### src/rtl/cordic_vectoring.sv
// rtl/cordic_vectoring.sv - pipelined vectoring-mode CORDIC, (x,y) to magnitude/phase
//
// Purpose:
//   Converts a signed (x,y) vector into gain-compensated magnitude and phase.
//   Phase uses 20-bit turn encoding (2^20 = 360 deg, 0x40000 = +90 deg).
//   Stage 0 pre-rotates into the right half-plane and performs iteration 0;
//   stages 1..STAGES-1 perform the remaining iterations; one output register
//   applies the gain correction and saturation. Global stall on backpressure.
//
// Ports:
//   clk        in   1           system clock
//   rst        in   1           synchronous active-high reset
//   in_valid   in   1           x_in/y_in valid
//   in_ready   out  1           sample accepted this cycle when in_valid high
//   x_in       in   DATA_WIDTH  signed x (I)
//   y_in       in   DATA_WIDTH  signed y (Q)
//   out_valid  out  1           mag_out/phase_out valid
//   out_ready  in   1           downstream accepts output
//   mag_out    out  DATA_WIDTH  unsigned magnitude
//   phase_out  out  20          signed phase in turn encoding
//
// Configuration macro:
//   CORDIC_VEC_ROUND_EN  rounding shifts in iterations and gain step.

module cordic_vectoring #(
    parameter int DATA_WIDTH = 12,
    parameter int STAGES     = 10
) (
    input  logic                         clk,
    input  logic                         rst,
    input  logic                         in_valid,
    output logic                         in_ready,
    input  logic signed [DATA_WIDTH-1:0] x_in,
    input  logic signed [DATA_WIDTH-1:0] y_in,
    output logic                         out_valid,
    input  logic                         out_ready,
    output logic        [DATA_WIDTH-1:0] mag_out,
    output logic        [19:0]           phase_out
);

    // Two guard bits: one for negating -2^(DW-1), one for the CORDIC gain
    // growth on a full-scale diagonal (1.647 * sqrt2 < 4).
    localparam int IW = DATA_WIDTH + 2;
    localparam int PW = IW + 12;

    function automatic logic [19:0] f_atan(input int i);
        case (i)
            0:       f_atan = 20'd131072;
            1:       f_atan = 20'd77376;
            2:       f_atan = 20'd40884;
            3:       f_atan = 20'd20753;
            4:       f_atan = 20'd10417;
            5:       f_atan = 20'd5213;
            6:       f_atan = 20'd2607;
            7:       f_atan = 20'd1304;
            8:       f_atan = 20'd652;
            9:       f_atan = 20'd326;
            10:      f_atan = 20'd163;
            11:      f_atan = 20'd81;
            12:      f_atan = 20'd41;
            13:      f_atan = 20'd20;
            14:      f_atan = 20'd10;
            15:      f_atan = 20'd5;
            default: f_atan = 20'd0;
        endcase
    endfunction

    function automatic logic signed [IW-1:0] f_shr(input logic signed [IW-1:0] v,
                                                   input int sh);
        logic signed [IW-1:0] t;
        t = v;
`ifdef CORDIC_VEC_ROUND_EN
        if (sh > 0) begin
            t = v + (IW'(1) << (sh - 1));
        end
`endif
        f_shr = t >>> sh;
    endfunction

    logic signed [IW-1:0] r_x [STAGES];
    logic signed [IW-1:0] r_y [STAGES];
    logic        [19:0]   r_z [STAGES];
    logic [STAGES-1:0]    r_v;
    logic [STAGES-1:0]    r_zero;

    logic                  r_ovalid;
    logic [DATA_WIDTH-1:0] r_mag;
    logic [19:0]           r_phase;

    logic                  w_adv;
    logic signed [IW-1:0]  w_xi;
    logic signed [IW-1:0]  w_yi;
    logic signed [IW-1:0]  w_xs  [STAGES];
    logic signed [IW-1:0]  w_ys  [STAGES];
    logic        [19:0]    w_zs  [STAGES];
    logic signed [IW-1:0]  w_xsh [STAGES];
    logic signed [IW-1:0]  w_ysh [STAGES];
    logic signed [IW-1:0]  w_x_nxt [STAGES];
    logic signed [IW-1:0]  w_y_nxt [STAGES];
    logic        [19:0]    w_z_nxt [STAGES];
    logic signed [PW-1:0]  w_prod;
    logic signed [PW-1:0]  w_mag_full;
    logic [DATA_WIDTH-1:0] w_mag_sat;
    logic                  w_in_zero;

    assign w_adv     = out_ready | ~r_ovalid;
    assign in_ready  = w_adv;
    assign out_valid = r_ovalid;
    assign mag_out   = r_mag;
    assign phase_out = r_phase;

    assign w_xi      = IW'(x_in);
    assign w_yi      = IW'(y_in);
    assign w_in_zero = (x_in == '0) && (y_in == '0);

    always_comb begin
        // Pre-rotation by 180 deg folds the left half-plane into the right one.
        if (x_in[DATA_WIDTH-1]) begin
            w_xs[0] = -w_xi;
            w_ys[0] = -w_yi;
            w_zs[0] = 20'h80000;
        end else begin
            w_xs[0] = w_xi;
            w_ys[0] = w_yi;
            w_zs[0] = 20'h00000;
        end
        for (int s = 1; s < STAGES; s++) begin
            w_xs[s] = r_x[s-1];
            w_ys[s] = r_y[s-1];
            w_zs[s] = r_z[s-1];
        end
        for (int s = 0; s < STAGES; s++) begin
            w_xsh[s] = f_shr(w_xs[s], s);
            w_ysh[s] = f_shr(w_ys[s], s);
            if (!w_ys[s][IW-1]) begin
                w_x_nxt[s] = w_xs[s] + w_ysh[s];
                w_y_nxt[s] = w_ys[s] - w_xsh[s];
                w_z_nxt[s] = w_zs[s] + f_atan(s);
            end else begin
                w_x_nxt[s] = w_xs[s] - w_ysh[s];
                w_y_nxt[s] = w_ys[s] + w_xsh[s];
                w_z_nxt[s] = w_zs[s] - f_atan(s);
            end
        end
    end

    // Gain compensation: 1242/2048 approximates 1/1.647.
    always_comb begin
        w_prod = PW'(r_x[STAGES-1]) * PW'(1242);
`ifdef CORDIC_VEC_ROUND_EN
        w_mag_full = (w_prod + PW'(1024)) >>> 11;
`else
        w_mag_full = w_prod >>> 11;
`endif
        if (w_mag_full < 0) begin
            w_mag_sat = '0;
        end else if (w_mag_full > PW'((1 << DATA_WIDTH) - 1)) begin
            w_mag_sat = '1;
        end else begin
            w_mag_sat = w_mag_full[DATA_WIDTH-1:0];
        end
    end

    always_ff @(posedge clk) begin
        if (rst) begin
            for (int s = 0; s < STAGES; s++) begin
                r_x[s] <= '0;
                r_y[s] <= '0;
                r_z[s] <= '0;
            end
            r_v      <= '0;
            r_zero   <= '0;
            r_ovalid <= 1'b0;
            r_mag    <= '0;
            r_phase  <= '0;
        end else if (w_adv) begin
            r_v[0]    <= in_valid;
            r_zero[0] <= w_in_zero;
            for (int s = 1; s < STAGES; s++) begin
                r_v[s]    <= r_v[s-1];
                r_zero[s] <= r_zero[s-1];
            end
            for (int s = 0; s < STAGES; s++) begin
                r_x[s] <= w_x_nxt[s];
                r_y[s] <= w_y_nxt[s];
                r_z[s] <= w_z_nxt[s];
            end
            r_ovalid <= r_v[STAGES-1];
            // A zero vector has no defined angle; force a clean 0/0 result.
            if (r_zero[STAGES-1]) begin
                r_mag   <= '0;
                r_phase <= '0;
            end else begin
                r_mag   <= w_mag_sat;
                r_phase <= r_z[STAGES-1];
            end
        end
    end

endmodule

### config.mk
export PLATFORM = asap7
export DESIGN_NAME = cordic_vectoring
export DESIGN_NICKNAME = d
export VERILOG_FILES = /design/src/rtl/cordic_vectoring.sv
export SDC_FILE = /design/constraint.sdc
export NUM_CORES = 2
export LEC_CHECK = 0
export ABC_CLOCK_PERIOD_IN_PS = 2710
export CAP_MARGIN = 5
export CORE_MARGIN = 2
export CORE_UTILIZATION = 25
export CORNER = WC
export DETAILED_ROUTE_END_ITERATION = 10
export DONT_BUFFER_PORTS = 1
export PLACE_DENSITY = 0.53
export SYNTH_ARGS = -nofsm -noshare
export SYNTH_HDL_FRONTEND = slang
export SYNTH_SLANG_ARGS = --single-unit
### constraint.sdc
# times in ps, capacitances in fF
create_clock -name clk -period 2710 [get_ports clk]
set_input_delay 0 -clock clk [delete_from_list [all_inputs] [get_ports clk]]
set_output_delay 0 -clock clk [all_outputs]
set_load 5 [all_outputs]
==> flow_summary_export.csv <==
group,metric,value,unit
finish,n_antenna_cell,0,
route,drt-initial-drc-count,748,
worst_hold_path,hold_path.class,"in -> reg",
finish,finalNonFillerCells,4327,
yosys,ys_types,47,
global_routing,grt_pass1_vias,29817,
floorplanning,dieArea,0.00258,mm^2
clock_tree,cts.sinks,467,
yosys,syn-cell-area,547,um^2
finish,postLayoutCellArea,541,um^2
yosys,netlist.area_leader.share,24.9,%
yosys,synth_top_area_cell,"DFFHQNx1",
clock_tree,clk_latency,124,ps
sta,fin_crit_sh,47.7,%
global_routing,grt_start_max_net_pins,96,
floorplanning,top_level_ports,62,
yosys,synth_area_leaders,"DFFHQNx1 25%, XNOR2x2 13%, BUFx2 7.3%",
floorplanning,core,0.00217,mm^2
sta,max_freq,774,MHz
floorplanning,die_y,50.8,um
placed_design,dp_cells,4221,
yosys,synth_flop_cell,"DFFHQNx1",
global_routing,grt_pass1_wl,15600,um
route,firstDrtPassIters,4,
global_routing,m2_usage,10.8,%
sta,setup_viol,0,
placed_design,gp_congestion,0.549,
yosys,ys_seq_area_share,24.9,%
critical_path,worstPathMaxFanout,16,
global_routing,grt_busiest_layer,"M2",
clock_tree,root_buffer,"BUFx16f",
placed_design,dp_hpwl,7020,um
global_routing,grt.m3_usage,9.34,%
yosys,synthArstFlopShare,0,%
global_routing,grt_use_total,4.43,%
finish,nFillCells,9209,
critical_path,cp-start-kind,"register",
clock_tree,hold_buffers,54,
clock_tree,cts_tree,"built",
yosys,ys_ff_latch,467,
placed_design,placed_cell_area,523,um^2
flow_run,drv_cap,0,
critical_path,critical_path_class,"reg -> reg",
yosys,synth.most_common_cell,"BUFx2",
yosys,yosysWarnings,2,
route,wl_per_cell,2.27,um
floorplanning,die_w,50.8,um
sta,final_max_slew_viol_count,0,
finish,fin_nets,4059,
critical_path,arrival,1386,ps
sta,hold_viol_final,0,
route,ant_nets,0,
finish,syn_to_final_growth,-1.10,%
placed_design,io_buffer_count,0,
global_routing,use_m4,0.708,%
yosys,ys_top_cells_by_count,"549 x BUFx2, 467 x DFFHQNx1, 441 x XNOR2x2",
yosys,syn_area_per_cell,0.127,um^2
yosys,synthCells,4310,
critical_path,crit_required,2805,ps
clock_tree,h-tree-depth,1,
sta,fin_ws,1419,ps
clock_tree,clk_pin_slew,23,ps
sta,post-route-min-period,1291,ps
floorplanning,initial_core_util,25.2,%
outcome,status,"completed",
finish,drive_above_1_share,39.4,%
sta,rsz0062_at_grt,"no",
clock_tree,clockBufferDepth,3,
sta,setup_tns,0,ps
route,viasPerCell,7.53,
floorplanning,fp-row-count,172,
route,routed_wl,9820,um
sta,tightest_slew,255,ps
sta,max_slew_margin,20.3,%
route,drcViolationCount,0,
sta,skew,14.0,ps
route,via_count,32598,
global_routing,overflow,0,
critical_path,worst_setup_path_end_kind,"register",
placed_design,dp_slack,1418,ps
clock_tree,numCtsBuffers,28,
yosys,synth_nets,4495,
clock_tree,postCtsSetupBuffers,0,
==> worst max-delay path: stages, from the launching register on <==
cell,delay (ps)
DFFHQNx1,175
INVx1,102
NAND2x1,67
AND2x2,50
FAx1,67
INVx1,29
FAx1,99
FAx1,73
INVx1,29
FAx1,158
OA211x2,100
AO21x1,39
OR2x2,37
OA21x2,43
OAI21x1,28
AOI22x1,76
OA22x2,77
OAI21x1,13
==> flip-flops by register name (all words and copies together) (netlist names) <==
register,cells
r_y,115
mag_out,12
r_v,10
phase_out,20
r_zero,10
r_x,138
out_valid,1
r_z,161
==> per-stage QoR <==
step / hold WS [ps] / util [%]
CTS: 0.418 / 25.0
detailed placement: 6.23 / 24.1
global placement: 6.00 / 24.1
global route: 6.53 / 25.0
finish: 12.5 / 25.0
floorplan: 37.9 / -
==> cell type report <==
class,count,area (um^2),share of cell area (%)
clock buffers,44,14.1,2.60
clock inverters,8,0.642,0.118
well taps,431,12.6,2.32
inverters,390,17.2,3.18
repair buffers,93,7.61,1.41
multi-input cells,2894,353,65.2
flip-flops and latches,467,136,25.2
==> cells in the final DEF, fill, tap and decap left out, drive strengths merged, types with 130 or more instances in the layout <==
cell type / synthesis / layout
BUF: 559 / 137
FA: 157 / 157
OA21: 132 / 132
OA211: 257 / 257
AO21: 282 / 282
DFFHQN: 467 / 467
INV: 390 / 398
XOR2: 169 / 169
AND2: 130 / 130
NOR2: 144 / 144
NAND2: 298 / 298
XNOR2: 443 / 443
==> routing by layer <==
layer  up-vias  routed length (um)
M7           -                   0
M6           0                   0
M5           0                 126
M4          77                 424
M3         836                4970
M2       18690                4310
M1       12995                   -
==> cell families after synthesis <==
group / Yosys count / share of synthesized area, %
XOR/XNOR: 612 / 17.9
flip-flops: 467 / 24.9
AND/OR/NAND/NOR: 981 / 16.2
buffers and inverters: 949 / 10.6
AO/OA/AOI/OAI: 1031 / 21.8
adder cells (fa/ha/maj): 270 / 8.56
==> worst paths after layout <==
path                                     from             to  slack, ps  cells past startpoint
worst max-delay path               r_x[9][13]     mag_out[9]       1419                     17
worst min-delay path                  x_in[2]      r_y[0][2]         12                      5
worst max register to register     r_x[9][13]     mag_out[9]       1419                     17
worst min register to register  phase_out[15]  phase_out[15]         78                      1
Power is left out: the tool's default activity adds up to more than one toggle a clock period on the data nets, which glitch-free logic cannot reach.
